### src/rtl/loeffler_dct_8.sv
// Microcoded 8-point Loeffler/islow forward DCT. It fetches eight signed samples
// and computes 16-bit Q7 coefficients through a scratchpad, writes them out, then halts.

module ice40_ebr #(
  parameter int addr_width = 8,
  parameter int data_width = 16
) (
  input  logic [data_width-1:0] din,
  input  logic                  write_en,
  input  logic [addr_width-1:0] waddr,
  input  logic                  wclk,
  input  logic [addr_width-1:0] raddr,
  input  logic                  rclk,
  output logic [data_width-1:0] dout
);
  logic [data_width-1:0] mem [2**addr_width];

  always_ff @(posedge wclk) begin
    if (write_en) mem[waddr] <= din;
  end

  always_ff @(posedge rclk) begin
    dout <= mem[raddr];
  end
endmodule

module loeffler_dct_8 (
  input  logic        clock,
  input  logic        reset,
  input  logic [7:0]  fetch_data,
  output logic [2:0]  fetch_addr,
  output logic        fetch_clk,
  output logic [15:0] result_out,
  output logic [2:0]  result_addr,
  output logic        result_wren,
  output logic        result_clk
);
  typedef enum logic [2:0] {
    OP_HALT, OP_LOAD, OP_ADD, OP_SUB, OP_MUL, OP_OUT_ADD, OP_OUT_SUB
  } op_t;

  typedef struct packed {
    op_t               op;
    logic [4:0]        dst;
    logic [4:0]        src_a;
    logic [4:0]        src_b;
    logic [2:0]        idx;
    logic signed [9:0] coef;
  } uinst_t;

  localparam logic [5:0] HALT_PC = 6'd57;

  function automatic uinst_t ld(input logic [2:0] k, input logic [4:0] d);
    return '{op: OP_LOAD, dst: d, src_a: 5'd0, src_b: 5'd0, idx: k, coef: 10'sd0};
  endfunction

  function automatic uinst_t alu(input op_t kind, input logic [4:0] d, input logic [4:0] a,
                                 input logic [4:0] b);
    return '{op: kind, dst: d, src_a: a, src_b: b, idx: 3'd0, coef: 10'sd0};
  endfunction

  function automatic uinst_t mul(input logic [4:0] d, input logic [4:0] a,
                                 input logic signed [9:0] c);
    return '{op: OP_MUL, dst: d, src_a: a, src_b: 5'd0, idx: 3'd0, coef: c};
  endfunction

  function automatic uinst_t put(input op_t kind, input logic [2:0] k, input logic [4:0] a,
                                 input logic [4:0] b);
    return '{op: kind, dst: 5'd0, src_a: a, src_b: b, idx: k, coef: 10'sd0};
  endfunction

  // Stage-1 results stay at 0..7; 8..23 are reused temporaries. Any consumer sits
  // at least two slots after its producer because of the registered scratchpad read.
  function automatic uinst_t ucode(input logic [5:0] a);
    case (a)
      6'd0:  return ld(3'd0, 5'd8);
      6'd1:  return ld(3'd7, 5'd15);
      6'd2:  return ld(3'd1, 5'd9);
      6'd3:  return ld(3'd6, 5'd14);
      6'd4:  return ld(3'd2, 5'd10);
      6'd5:  return ld(3'd5, 5'd13);
      6'd6:  return ld(3'd3, 5'd11);
      6'd7:  return ld(3'd4, 5'd12);
      6'd8:  return alu(OP_ADD, 5'd0, 5'd8, 5'd15);
      6'd9:  return alu(OP_SUB, 5'd7, 5'd8, 5'd15);
      6'd10: return alu(OP_ADD, 5'd1, 5'd9, 5'd14);
      6'd11: return alu(OP_SUB, 5'd6, 5'd9, 5'd14);
      6'd12: return alu(OP_ADD, 5'd2, 5'd10, 5'd13);
      6'd13: return alu(OP_SUB, 5'd5, 5'd10, 5'd13);
      6'd14: return alu(OP_ADD, 5'd3, 5'd11, 5'd12);
      6'd15: return alu(OP_SUB, 5'd4, 5'd11, 5'd12);
      6'd16: return alu(OP_ADD, 5'd16, 5'd0, 5'd3);
      6'd17: return alu(OP_ADD, 5'd17, 5'd1, 5'd2);
      6'd18: return alu(OP_SUB, 5'd18, 5'd0, 5'd3);
      6'd19: return alu(OP_SUB, 5'd19, 5'd1, 5'd2);
      6'd20: return put(OP_OUT_ADD, 3'd0, 5'd16, 5'd17);
      6'd21: return put(OP_OUT_SUB, 3'd4, 5'd16, 5'd17);
      6'd22: return alu(OP_ADD, 5'd20, 5'd19, 5'd18);
      6'd23: return mul(5'd21, 5'd18, 10'sd98);
      6'd24: return mul(5'd22, 5'd20, 10'sd69);
      6'd25: return mul(5'd23, 5'd19, -10'sd237);
      6'd26: return put(OP_OUT_ADD, 3'd2, 5'd22, 5'd21);
      6'd27: return put(OP_OUT_ADD, 3'd6, 5'd22, 5'd23);
      6'd28: return alu(OP_ADD, 5'd8, 5'd4, 5'd7);
      6'd29: return alu(OP_ADD, 5'd9, 5'd5, 5'd6);
      6'd30: return alu(OP_ADD, 5'd10, 5'd4, 5'd6);
      6'd31: return alu(OP_ADD, 5'd11, 5'd5, 5'd7);
      6'd32: return mul(5'd12, 5'd4, 10'sd38);
      6'd33: return alu(OP_ADD, 5'd13, 5'd10, 5'd11);
      6'd34: return mul(5'd14, 5'd5, 10'sd263);
      6'd35: return mul(5'd15, 5'd13, 10'sd151);
      6'd36: return mul(5'd16, 5'd6, 10'sd393);
      6'd37: return mul(5'd17, 5'd7, 10'sd192);
      6'd38: return mul(5'd18, 5'd8, -10'sd115);
      6'd39: return mul(5'd19, 5'd9, -10'sd328);
      6'd40: return mul(5'd20, 5'd10, -10'sd251);
      6'd41: return mul(5'd21, 5'd11, -10'sd50);
      6'd42: return alu(OP_ADD, 5'd22, 5'd20, 5'd15);
      6'd43: return alu(OP_ADD, 5'd23, 5'd21, 5'd15);
      6'd44: return alu(OP_ADD, 5'd8, 5'd12, 5'd18);
      6'd45: return alu(OP_ADD, 5'd9, 5'd14, 5'd19);
      6'd46: return alu(OP_ADD, 5'd10, 5'd16, 5'd19);
      6'd47: return alu(OP_ADD, 5'd11, 5'd17, 5'd18);
      6'd48: return put(OP_OUT_ADD, 3'd7, 5'd8, 5'd22);
      6'd49: return put(OP_OUT_ADD, 3'd5, 5'd9, 5'd23);
      6'd50: return put(OP_OUT_ADD, 3'd3, 5'd10, 5'd22);
      6'd51: return put(OP_OUT_ADD, 3'd1, 5'd11, 5'd23);
      // Remaining slots up to HALT only touch a dead temporary.
      default: return (a < HALT_PC) ? alu(OP_ADD, 5'd13, 5'd13, 5'd13)
                                    : alu(OP_HALT, 5'd0, 5'd0, 5'd0);
    endcase
  endfunction

  logic [5:0]        ucode_pc, pc_adv, pc_next;
  uinst_t            fetched;
  op_t               inst_op;
  logic [4:0]        inst_dst;
  logic [2:0]        inst_idx;
  logic signed [9:0] inst_coef;
  logic [15:0]       opnd_a, opnd_b, sum, diff, scaled, wr_data;
  logic signed [22:0] product;
  logic              wr_en;

  // Operand reads and source fetches are issued for the next slot, so the
  // instruction at ucode_pc finds its operands registered and retires in-slot.
  always_comb begin
    pc_adv  = (ucode_pc == HALT_PC) ? HALT_PC : ucode_pc + 6'd1;
    pc_next = reset ? '0 : pc_adv;
    fetched = ucode(pc_next);
  end

  always_ff @(posedge clock) begin
    if (reset) ucode_pc <= '0;
    else       ucode_pc <= pc_adv;
    inst_op   <= fetched.op;
    inst_dst  <= fetched.dst;
    inst_idx  <= fetched.idx;
    inst_coef <= fetched.coef;
  end

  assign fetch_addr = fetched.idx;
  assign fetch_clk  = clock;
  assign result_clk = clock;

  // Two mirrored copies give the two read ports an ALU op needs each slot.
  ice40_ebr #(.addr_width(5), .data_width(16)) scratchpad (
    .din(wr_data), .write_en(wr_en), .waddr(inst_dst), .wclk(clock),
    .raddr(fetched.src_a), .rclk(clock), .dout(opnd_a)
  );

  ice40_ebr #(.addr_width(5), .data_width(16)) scratchpad_b (
    .din(wr_data), .write_en(wr_en), .waddr(inst_dst), .wclk(clock),
    .raddr(fetched.src_b), .rclk(clock), .dout(opnd_b)
  );

  always_comb begin
    sum     = opnd_a + opnd_b;
    diff    = opnd_a - opnd_b;
    product = 23'(signed'(opnd_a)) * 23'(inst_coef);
    scaled  = 16'(product >>> 7);
  end

  always_comb begin
    wr_en       = 1'b0;
    wr_data     = '0;
    result_wren = 1'b0;
    result_addr = '0;
    result_out  = '0;
    if (!reset) begin
      case (inst_op)
        OP_LOAD: begin wr_en = 1'b1; wr_data = {{8{fetch_data[7]}}, fetch_data}; end
        OP_ADD:  begin wr_en = 1'b1; wr_data = sum;    end
        OP_SUB:  begin wr_en = 1'b1; wr_data = diff;   end
        OP_MUL:  begin wr_en = 1'b1; wr_data = scaled; end
        OP_OUT_ADD: begin result_wren = 1'b1; result_addr = inst_idx; result_out = sum;  end
        OP_OUT_SUB: begin result_wren = 1'b1; result_addr = inst_idx; result_out = diff; end
        default: ;
      endcase
    end
  end
endmodule

### config.mk
export PLATFORM = asap7
export DESIGN_NAME = loeffler_dct_8
export DESIGN_NICKNAME = d
export VERILOG_FILES = /design/src/rtl/loeffler_dct_8.sv
export SDC_FILE = /design/constraint.sdc
export NUM_CORES = 1
export LEC_CHECK = 0
export ABC_AREA = 1
export ABC_CLOCK_PERIOD_IN_PS = 1250
export CORE_ASPECT_RATIO = 2
export CORE_MARGIN = 1.2
export CORE_UTILIZATION = 55
export CORNER = BC
export CTS_BUF_LIST = BUFx8_ASAP7_75t_R
export DETAILED_ROUTE_END_ITERATION = 10
export DONT_BUFFER_PORTS = 1
export GPL_ROUTABILITY_DRIVEN = 0
export PLACE_DENSITY = 0.81
export RECOVER_POWER = 25
export REMOVE_ABC_BUFFERS = 1
export SLEW_MARGIN = 20
export SYNTH_ARGS = -nofsm -noshare
export SYNTH_HDL_FRONTEND = slang
export SYNTH_SLANG_ARGS = --single-unit
### constraint.sdc
# times in ps, capacitances in fF
create_clock -name clock -period 1250 [get_ports clock]
set_input_delay 312.5 -clock clock [delete_from_list [all_inputs] [get_ports clock]]
set_output_delay 312.5 -clock clock [all_outputs]
set_load 10 [all_outputs]
# Yosys cells after proc, flatten, opt, wreduce, memory -nomap -nowiden
# Memories as Yosys holds them, arrays and structs flattened. A register that Yosys moved wholly into a read port is not among the register bits.
# Cells that the tools add are included.
# Widths: inputs -> output; s select.
[totals]
register_bits = 27
latch_bits = 0
mem_bits_rw = 1024
mem_bits_ro = 0
input_bits = 10
output_inout_bits = 25
word_cells = 89
n_memories = 2
[memory_table]
columns = ["memory", "depth", "word_bits", "read_ports", "rd_ports_with_merged_regs", "wr", "line", "source"]
rows = [
  ["scratchpad.mem", 32, 16, 1, 1, 1, "16", "logic [data_width-1:0] mem [2**addr_width];"],
  ["scratchpad_b.mem", 32, 16, 1, 1, 1, "16", ""],
]
[op_classes]
addsub = 3
mul = 1
div_mod_pow = 0
n_lt_le_gt_ge = 1
eq_ne = 58
n_shift = 0
n_mux = 16
bitwise_logic = 0
reduce_logical = 3
[op_table]
columns = ["cell", "n"]
rows = [
  ["$pmux 31 s52", 1],
  ["$eq 6x6->1 const B", 21],
  ["$eq 6x5->1 const B", 16],
  ["$pmux 16 s4", 1],
  ["$eq 6x4->1 const B", 8],
  ["$mux 16", 2],
  ["$pmux 16 s2", 1],
  ["$mux 30", 1],
  ["$eq 6x3->1 const B", 4],
  ["$mul 16x10->23", 1],
  ["$add 16x16->16", 1],
  ["$sub 16x16->16", 1],
  ["$eq 6x2->1 const B", 2],
  ["$mux 6", 2],
  ["$eq 3x3->1 const B", 3],
  ["$add 6x1->6 const B", 1],
  ["$eq 3x2->1 const B", 2],
  ["$eq 6x1->1 const B", 1],
  ["$logic_not 6->1", 1],
  ["$lt 6x6->1 const B", 1],
  ["$mux 1", 6],
  ["$mux 3", 2],
  ["$reduce_or 4->1", 1],
  ["$eq 3x1->1 const B", 1],
  ["$reduce_or 2->1", 1],
]

# Depth between registers and ports, before layout
# Gate-level depths: netlist of run 1.
[logic_depth]
depth_word = 6
depth_mapped = 30

# Cells and area by module
# Synthesis of run 1 repeated with hierarchy kept, for this count alone.
[unflattened]
hier_cells = 8058
hier_area_um2 = 926.661
[by_module_without_submodules]
columns = ["module", "instances", "cells_per_inst", "area_each_um2", "seq_area_each_um2"]
rows = [
  ["ice40_ebr", 2, 3373, 396.153, 153.965],
  ["loeffler_dct_8", 1, 1312, 134.355, 7.873],
]

==> impl_metrics.json, run 1 <==
{
  "status": "completed",
  "vias": 35600,
  "cts_setup_buffers": 0,
  "clock-sinks": 443,
  "rsz0062_at_grt": "no",
  "timing.rr.start": "ucode_pc[0]",
  "worst_pin_slew_ps": 275,
  "drt_pre_antenna_iters": 4,
  "endpoint_kind": "flip-flop",
  "post_cts_resized": 0,
  "coreArea_sq_um": 912,
  "peakVddDrop_uv": 1350,
  "cts.clk_slew.worst_paths_ps": 12,
  "netSwitchingFraction_pct": 30.9,
  "grt_pass1_wl_um": 18200,
  "arrival_ps": 997,
  "cts_tree": "done",
  "critical_path_required_ps": 1306,
  "grt_pass1_vias": 33200,
  "internal_power_uw": 997,
  "avgSynthCellArea_sq_um": 0.114,
  "critical_path.max_fanout": 58,
  "finalClockSkew_ps": 6.20,
  "die_h_um": 45.3,
  "drt.antenna.violating_nets": 0,
  "total_power_mw": 1.44,
  "grt-ovfl-total": 0,
  "synthArstFlopShare_pct": 0,
  "rr_worst_depth": 20,
  "worstSetupPathType": "in -> reg",
  "timing.fmax_mhz": 1060,
  "ys_seq_area_share_pct": 25.5,
  "drt-vias-per-instance": 7.81,
  "yosys_warnings": 1,
  "pwr-share-clk_pct": 28.4,
  "netlist_area_sq_um": 506,
  "finalCriticalPeriod_ps": 941,
  "drc_errors": 0,
  "die_x_um": 23.8,
  "combPwrFrac_pct": 23.6,
  "hold_viol": 0,
  "cp-startpoint": "reset",
  "cp-start-kind": "input pin",
  "pin_count": 35,
  "std_cell_rows": 158,
  "grt_max_degree": 103,
  "dieArea_sq_um": 1080,
  "post-dp-hpwl_um": 9070,
  "hold_path_class": "reg -> reg",
  "insertion_delay_ps": 71,
  "area_delta_synth_final_pct": 0.173,
  "cts_buffer_depth": 3,
  "grt_usage_pct": 13.6,
  "cts-root-buf": "BUFx8",
  "synth-seq-cells": 443,
  "synth.lib_cells_used.distinct": 42,
  "diodes": 0,
  "finalWirelength_um": 12300,
  "crit_path_end": "scratchpad.dout[8]",
  "num-nets-final": 4342,
  "maxSlewViolCount": 0,
  "power.density_nw_per_um2": 2850,
  "dominantRegCellSynth": "DFFHQNx1",
  "drv_cap": 0,
  "routedWlPerCell_um": 2.70,
  "htreeDepth": 2,
  "cts_made_buffers": 45,
  "first_iter_violations": 673,
  "relSlewSlack_pct": 13.9,
  "synthCells": 4444,
  "p_sw_uw": 446,
  "power_leakage_nw": 338,
  "period_share_pct": 75.3,
  "r2r_end": "scratchpad.dout[8]",
  "start_util_pct": 55.5,
  "holdWs_ps": 46.9,
  "r2r_setup_slack_ps": 484,
  "setup_violations": 0,
  "cts_hold_buf": 0,
  "drive_gt1_share_pct": 13.2,
  "port-buffer-count": 0,
  "p_seq_share_pct": 48.1,
  "fillers": 4782
}
state kept, by name (all words and copies together), names as in the netlist:
register,cells
ucode_pc,6
scratchpad_b.mem,384
scratchpad_b.dout,16
inst_coef,10
scratchpad.dout,16
inst_idx,3
inst_dst,5
inst_op,3
placed cells by master, fill, tap and decap left out, drive strengths merged, types with 2 or more instances in the layout:
cell / netlist / final
OA211: 11 / 11
AO32: 10 / 10
AOI211: 92 / 92
INV: 657 / 681
OR3: 5 / 5
DFFHQN: 443 / 443
AND2: 208 / 208
XNOR2: 10 / 10
AO22: 2 / 2
AND3: 50 / 50
OAI22: 15 / 15
AO221: 16 / 16
NAND2: 277 / 277
NOR2: 810 / 810
XOR2: 79 / 79
AO21: 413 / 413
OA21: 110 / 110
OAI21: 252 / 252
AOI21: 459 / 459
OR5: 8 / 8
OR2: 6 / 6
NOR3: 3 / 3
OR4: 4 / 4
NAND3: 42 / 42
FA: 125 / 125
BUF: 323 / 97
MAJ: 9 / 9
AOI22: 2 / 2
area by class of cell:
cell class | instances | area, sq um | area share [%]
Tap cell | 316 | 9.21 | 1.82
Clock inverter | 24 | 1.17 | 0.230
Inverter | 657 | 28.9 | 5.70
Sequential cell | 443 | 129 | 25.5
Multi-Input combinational cell | 3021 | 323 | 63.8
Clock buffer | 58 | 10.1 | 2.00
Timing Repair Buffer | 39 | 4.86 | 0.958
synth_stat cells, types with 2 or more instances:
| cell | count | area share, % |
|---|---|---|
| BUFx2 | 273 | 3.9 |
| AOI211x1 | 92 | 3.2 |
| NAND2x1 | 271 | 4.7 |
| FAx1 | 125 | 5.0 |
| NOR2x1 | 803 | 14 |
| AND2x2 | 208 | 3.6 |
| XNOR2x2 | 10 | 0.32 |
| OAI22x1 | 15 | 0.43 |
| OA21x2 | 110 | 2.2 |
| AOI21x1 | 459 | 11 |
| OR2x2 | 6 | 0.10 |
| AO21x1 | 413 | 7.1 |
| NAND3x1 | 41 | 1.3 |
| AOI22x1 | 2 | 0.058 |
| NOR3x1 | 2 | 0.063 |
| BUFx3 | 42 | 0.73 |
| OR3x1 | 5 | 0.086 |
| NOR2x2 | 7 | 0.20 |
| AO22x1 | 2 | 0.052 |
| OA211x2 | 11 | 0.25 |
| OAI21x1 | 252 | 5.8 |
| INVx2 | 6 | 0.069 |
| DFFHQNx1 | 443 | 26 |
| NAND2x2 | 6 | 0.17 |
| AO32x1 | 10 | 0.23 |
| AO221x1 | 16 | 0.46 |
| INVx1 | 650 | 5.6 |
| OR4x1 | 4 | 0.081 |
| MAJx2 | 9 | 0.23 |
| XOR2x2 | 79 | 2.5 |
| BUFx4 | 3 | 0.061 |
| BUFx4f | 3 | 0.069 |
| AND3x1 | 50 | 0.86 |
| OR5x1 | 8 | 0.18 |
per-layer routing:
metal | GRT usage [%] | routed length (um) | vias to the layer above
M7 | 0 | 0 | -
M2 | 22.7 | 3100 | 19900
M1 | - | - | 13400
M5 | 6.86 | 958 | 0
M3 | 33.9 | 7280 | 2001
M6 | 0 | 0 | 0
M4 | 1.20 | 975 | 345
worst min-delay path by stage:
stage                             startpoint                       end  cells after the start
finish              scratchpad_b.mem[21][14]  scratchpad_b.mem[21][14]                      3
global route         scratchpad_b.mem[7][15]   scratchpad_b.mem[7][15]                      3
CTS                  scratchpad_b.mem[23][1]   scratchpad_b.mem[23][1]                      2
detailed placement   scratchpad_b.mem[23][1]   scratchpad_b.mem[23][1]                      2
global placement     scratchpad_b.mem[21][8]   scratchpad_b.mem[21][8]                      3
floorplan           scratchpad_b.mem[17][12]  scratchpad_b.mem[17][12]                      3
power groups by stage:
stage	Combinational (mW)	Clock, mW	Sequential [mW]
after detailed placement	0.336	0	0.711
final	0.340	0.410	0.694
after CTS	0.338	0.410	0.693
after global routing	0.354	0.425	0.696
after global placement	0.333	0	0.710
after floorplan	0.309	0	0.703
logic make-up after synthesis:
kind of cell / after synthesis / synth area share [%]
buf+inv: 980 / 10.5
flops: 443 / 25.5
compound gates: 1383 / 30.5
xor+xnor: 89 / 2.82
fa+ha+maj: 134 / 5.28
simple gates: 1415 / 25.4
stage by stage:
step	instance area, sq um	std cells	utilization [%]	worst slack [ps]	TNS (ps)
6_report	507	4558	55.6	309	0
5_1_grt	507	4558	55.6	298	0
3_5_place_dp	494	4468	54.2	313	0
2_1_floorplan	482	4121	-	-464	-10134
3_3_place_gp	494	4468	54.2	313	0
4_1_cts	506	4550	55.4	312	0
worst max-delay path: stages:
cell and delay, ps:
INVx1 4, BUFx2 42, AND3x1 45, NOR2x1 19, INVx1 15, NOR2x1 25, NOR2x1 18, AND3x1 24
NAND3x1 22, BUFx2 72, NAND2x2 100, INVx2 56, BUFx6f 35, OA211x2 67, OAI21x1 11, NOR2x1 12
AOI21x1 10
(Power assumes the default switching activity.)
==> inputs of run 2 (changes only) <==
Settings changed: ABC_CLOCK_PERIOD_IN_PS 1250 to 918.
Clock period 1250 ps to 918 ps, I/O delays scaled along.
==> run 2 against run 1 <==
  * Power grew 36%
  * Hold slack gained 0.32 ps
  * Global-route usage grew 0.40 points
  * Die area is the same
  * Clock-buffer cell count is the same
  * Critical path type is now reg -> out
  * Sequential power grew 36%
  * Clock skew grew 0.20 ps
  * Worst setup slack lost 160 ps
==> impl_metrics.json, run 2 (synthesized netlist as in run 1, its figures left out) <==
{
  "power.density_nw_per_um2": 3850,
  "peakVddDrop_uv": 2380,
  "multiInputGateArea_sq_um": 323,
  "drv_cap": 0,
  "die_h_um": 45.3,
  "maxSlewViolCount": 0,
  "endpoint_kind": "primary output",
  "port-buffer-count": 0,
  "top_register": "scratchpad_b.mem",
  "std_cell_rows": 158,
  "drt-vias-per-instance": 7.85,
  "pin_count": 35,
  "largest_reg_flops": 384,
  "htreeDepth": 2,
  "post-dp-hpwl_um": 9370,
  "worst_pin_slew_ps": 263,
  "grt_usage_pct": 14.0,
  "cts.clk_slew.worst_paths_ps": 13,
  "cts_made_buffers": 45,
  "first_iter_violations": 579,
  "final_cell_mix": "NOR2x1 (805), INVx1 (662), AOI21x1 (459)",
  "insertion_delay_ps": 71,
  "placed_cell_area_sq_um": 496,
  "largestRegisters": "scratchpad_b.mem (384), scratchpad.dout (16), scratchpad_b.dout (16)",
  "grt-ovfl-total": 0,
  "cts_setup_buffers": 0,
  "regArea_sq_um": 129,
  "wl_m2_um": 3210,
  "fillers": 4717,
  "grt_max_degree": 122,
  "fin_cells": 4564,
  "routedWlPerCell_um": 2.78,
  "worstSetupPathType": "reg -> out",
  "setup_violations": 0,
  "die_x_um": 23.8,
  "rsz0062_at_grt": "no",
  "final_common_cell": "NOR2x1",
  "status": "completed",
  "dieArea_sq_um": 1080,
  "grt_pass1_wl_um": 18800,
  "finalWirelength_um": 12700,
  "vias": 35800,
  "cts_tree": "done",
  "finalCriticalPeriod_ps": 764,
  "timing.fmax_mhz": 1310,
  "relSlewSlack_pct": 17.7,
  "drc_errors": 0,
  "final_area_sq_um": 508,
  "clock-sinks": 443,
  "highest_layer": "M7",
  "rr_worst_depth": 20,
  "cts-root-buf": "BUFx8",
  "critical_path.max_fanout": 12,
  "hold_path_class": "reg -> reg",
  "coreArea_sq_um": 912,
  "grt_pass1_vias": 33600,
  "m4_length_um": 1070,
  "cp-start-kind": "flip-flop",
  "wl_m3_um": 7200,
  "dp.cells": 4483,
  "num-nets-final": 4354,
  "start_util_pct": 55.5,
  "arrival_ps": 534,
  "critical_path_required_ps": 689,
  "finalClockSkew_ps": 6.41,
  "drt.antenna.violating_nets": 0,
  "power_leakage_nw": 340,
  "hold_viol": 0,
  "drive_gt1_share_pct": 13.4,
  "area_delta_synth_final_pct": 0.340,
  "drt_pre_antenna_iters": 4,
  "cts_hold_buf": 0,
  "diodes": 0,
  "post_cts_resized": 0,
  "period_share_pct": 83.2,
  "hold_path_depth": 3,
  "cts_buffer_depth": 3,
  "total_power_mw": 1.96
}
-- run 2: layout make-up --
type / count / share of cell area, %
Multi-Input combinational cell: 3021 / 63.7
Sequential cell: 443 / 25.4
Inverter: 657 / 5.69
Clock buffer: 58 / 2.00
Tap cell: 316 / 1.81
Timing Repair Buffer: 51 / 1.18
Clock inverter: 18 / 0.175
-- run 2: per-layer routing --
metal  global-route usage, %  vias up
M1                         -    13400
M2                      23.3    19800
M3                      33.7     2198
M4                      1.65      441
M5                      8.19        6
M6                   0.00579        4
M7                     0.142        -
-- run 2: final timing paths --
| kind | start | to | slack (ps) |
|---|---|---|---|
| worst max-delay path | scratchpad.dout[0] | result_out[15] | 154 |
| worst min register to register | scratchpad_b.mem[21][11] | scratchpad_b.mem[21][11] | 47 |
| worst max register to register | inst_coef[2] | scratchpad_b.mem[1][15] | 179 |
| worst min-delay path | scratchpad_b.mem[21][11] | scratchpad_b.mem[21][11] | 47 |
-- run 2: power by group --
group	internal (mW)	switching [mW]	leakage (nW)
sequential	0.876	0.0696	70.1
combinational	0.191	0.267	260
clock	0.289	0.264	9.24
total	1.36	0.601	340
-- run 2: critical path, stage by stage (launching register included) --
cell      delay, ps
DFFHQNx1         75
INVx1            33
NOR2x1           17
FAx1             20
INVx1            14
FAx1             17
INVx1            15
FAx1             24
AO21x1           19
AO21x1           19
NAND2x1           8
AO21x1           22
NOR2x1           10
INVx1             8
AOI21x1          14
AO21x1           17
NAND2x1          13
OR3x1            27
AND3x1           16
OA21x2           17
AO21x1           17
AND2x2           28
-- run 2: metrics by stage --
step	utilization, %	TNS, ps	hold WS, ps	worst slack (ps)
final	55.7	0	47.2	154
after global placement	54.3	0	45.9	188
after global routing	55.7	0	48.9	140
after floorplan	-	-18102	44.8	-713
after CTS	55.6	0	47.3	158
after detailed placement	54.3	0	46.6	183
==> inputs of run 3 (changes only) <==
Settings changed: ABC_CLOCK_PERIOD_IN_PS 918 to 800.
Clock period 918 ps to 800 ps, I/O delays scaled along.
==> run 3 against run 2 <==
  * The run now ends with capacitance limit unresolved
  * Clock-buffer cell count down 1
  * Register-to-register slack got worse by 68 ps
  * Critical path depth decreased by 2
  * Sequential power rose by 14%
  * Final cell count up 0.26%
  * Sequential share of layout area hardly changed
  * First-iteration DRC count increased by 24%
  * Clock skew down 1.8 ps
  * Power increased by 14%
  * Wire length up 0.20%
==> impl_metrics.json, run 3 (synthesized netlist as in run 1, its figures left out) <==
{
  "status": "complete, but fails checks",
  "violations": "capacitance limit",
  "cts_made_buffers": 45,
  "vias": 36100,
  "worstSetupPathType": "reg -> out",
  "hold_path_class": "reg -> reg",
  "arrival_ps": 514,
  "routedWlPerCell_um": 2.78,
  "post_cts_resized": 0,
  "cpPeakStageDelay_ps": 74,
  "gr-usage-m2_pct": 23.6,
  "grt_usage_pct": 14.1,
  "drt-vias-per-instance": 7.88,
  "timing.rr.start": "inst_coef[4]",
  "netSwitchingFraction_pct": 30.7,
  "power_leakage_nw": 340,
  "finalCriticalPeriod_ps": 714,
  "maxSlewViolCount": 0,
  "critical_path_required_ps": 600,
  "hold_path_depth": 3,
  "top_register": "scratchpad_b.mem",
  "hold_viol": 0,
  "finalWirelength_um": 12700,
  "grt-ovfl-total": 0,
  "timing.fmax_mhz": 1400,
  "start_util_pct": 55.5,
  "post-dp-hpwl_um": 9440,
  "num-nets-final": 4367,
  "htreeDepth": 2,
  "cp_slowest_cell": "DFFHQNx1",
  "fin_ws_ps": 86.3,
  "use_m4_pct": 1.11,
  "wl_m2_um": 3180,
  "die_x_um": 23.8,
  "grt_pass1_vias": 34200,
  "final_common_cell": "NOR2x1",
  "diodes": 0,
  "area_delta_synth_final_pct": 0.501,
  "placed_cell_area_sq_um": 498,
  "rsz0062_at_grt": "no",
  "drc_errors": 0,
  "first_iter_violations": 716,
  "endpoint_kind": "primary output",
  "finalClockSkew_ps": 4.57,
  "drive_gt1_share_pct": 13.6,
  "largestRegisters": "scratchpad_b.mem (384), scratchpad.dout (16), scratchpad_b.dout (16)",
  "insertion_delay_ps": 68,
  "std_cell_rows": 158,
  "fin_cells": 4576,
  "cts_tree": "done",
  "peakVddDrop_uv": 2040,
  "final_area_sq_um": 509,
  "drt.antenna.violating_nets": 0,
  "cts_setup_buffers": 0,
  "grt_pass1_wl_um": 18900,
  "top_usage_layer": "M3",
  "setup_violations": 0,
  "drt_pre_antenna_iters": 4,
  "grt_max_degree": 76,
  "combPwrFrac_pct": 23.6,
  "critical_path.max_fanout": 10,
  "dp.cells": 4501,
  "internal_power_mw": 1.55,
  "m4_length_um": 1030,
  "p_sw_uw": 688,
  "cp-start-kind": "flip-flop",
  "pwr-share-clk_pct": 28.0,
  "pin_count": 35,
  "power.density_nw_per_um2": 4400,
  "holdPathEnd": "scratchpad_b.mem[17][12]",
  "relSlewSlack_pct": 17.8,
  "use_m3_pct": 34.8,
  "port-buffer-count": 0,
  "r2r_end": "scratchpad_b.mem[0][13]",
  "dieArea_sq_um": 1080,
  "crit_chain": "INVx1, FAx1, INVx1, FAx1, INVx1, FAx1, INVx1, FAx1, NAND2x1, AO21x1, AO21x1, NAND2x1, OAI21x1, NAND2x1, OR4x1, OA21x2, XOR2x2, AO21x1, AND2x2",
  "cts_hold_buf": 0,
  "cts_buffer_depth": 3,
  "die_h_um": 45.3,
  "rr_worst_depth": 24,
  "hold_path_startpoint": "scratchpad_b.mem[17][12]",
  "clock-sinks": 443,
  "wl_m3_um": 7400,
  "period_share_pct": 89.2,
  "p_seq_share_pct": 48.4,
  "coreArea_sq_um": 912,
  "final_cell_mix": "NOR2x1 (803), INVx1 (665), AOI21x1 (459)",
  "r2r_setup_slack_ps": 111,
  "post-place-ws_ps": 111,
  "cts.clk_slew.worst_paths_ps": 13,
  "drv_cap": 1,
  "cts-root-buf": "BUFx8",
  "worst_pin_slew_ps": 263,
  "largest_reg_flops": 384
}
## run 3: metal layers
metal,vias up,part of all wire (%)
M5,2,8.5
M7,-,0.079
M3,2263,58
M6,2,0
M4,381,8.1
M1,13400,-
M2,20000,25
## run 3: power by group through the flow
stage / logic (mW) / registers, mW / clock network [mW]
after floorplan: 0.482 / 1.10 / 0
after global placement: 0.520 / 1.11 / 0
after detailed placement: 0.525 / 1.11 / 0
after CTS: 0.527 / 1.08 / 0.623
after global routing: 0.552 / 1.09 / 0.647
final: 0.529 / 1.08 / 0.626
## run 3: worst max-delay path: cells and delay by family (launching register included)
| kind | cells | cell delay, ps |
|---|---|---|
| fa+ha+maj | 4 | 75 |
| simple gates | 5 | 96 |
| compound gates | 5 | 79 |
| xor+xnor | 1 | 25 |
| flops | 1 | 74 |
| buf+inv | 4 | 89 |
## run 3: worst max path at each step
stage	from	endpoint
after floorplan	reset	scratchpad.dout[1]
after global placement	inst_coef[4]	scratchpad_b.mem[3][12]
after detailed placement	inst_coef[4]	scratchpad_b.mem[1][12]
after CTS	scratchpad.dout[1]	result_out[15]
after global routing	scratchpad.dout[1]	result_out[15]
final	scratchpad.dout[1]	result_out[15]
## run 3: per-stage QoR
stage	TNS [ps]	power [mW]	hold slack, ps	util [%]
2_1_floorplan	-20934	1.58	44.8	-
3_3_place_gp	0	1.63	45.8	54.6
3_5_place_dp	0	1.64	45.9	54.6
4_1_cts	0	2.23	46.6	55.8
5_1_grt	0	2.29	48.7	55.7
6_report	0	2.24	46.6	55.7
## run 3: layout make-up
class | instances | area [sq um]
sequential | 443 | 129
timing repair buffer | 64 | 6.93
fill | 4793 | 404
clock buffer | 57 | 9.97
multi-input combinational | 3021 | 324
inverter | 657 | 28.9
clock inverter | 18 | 0.831
tap | 316 | 9.21
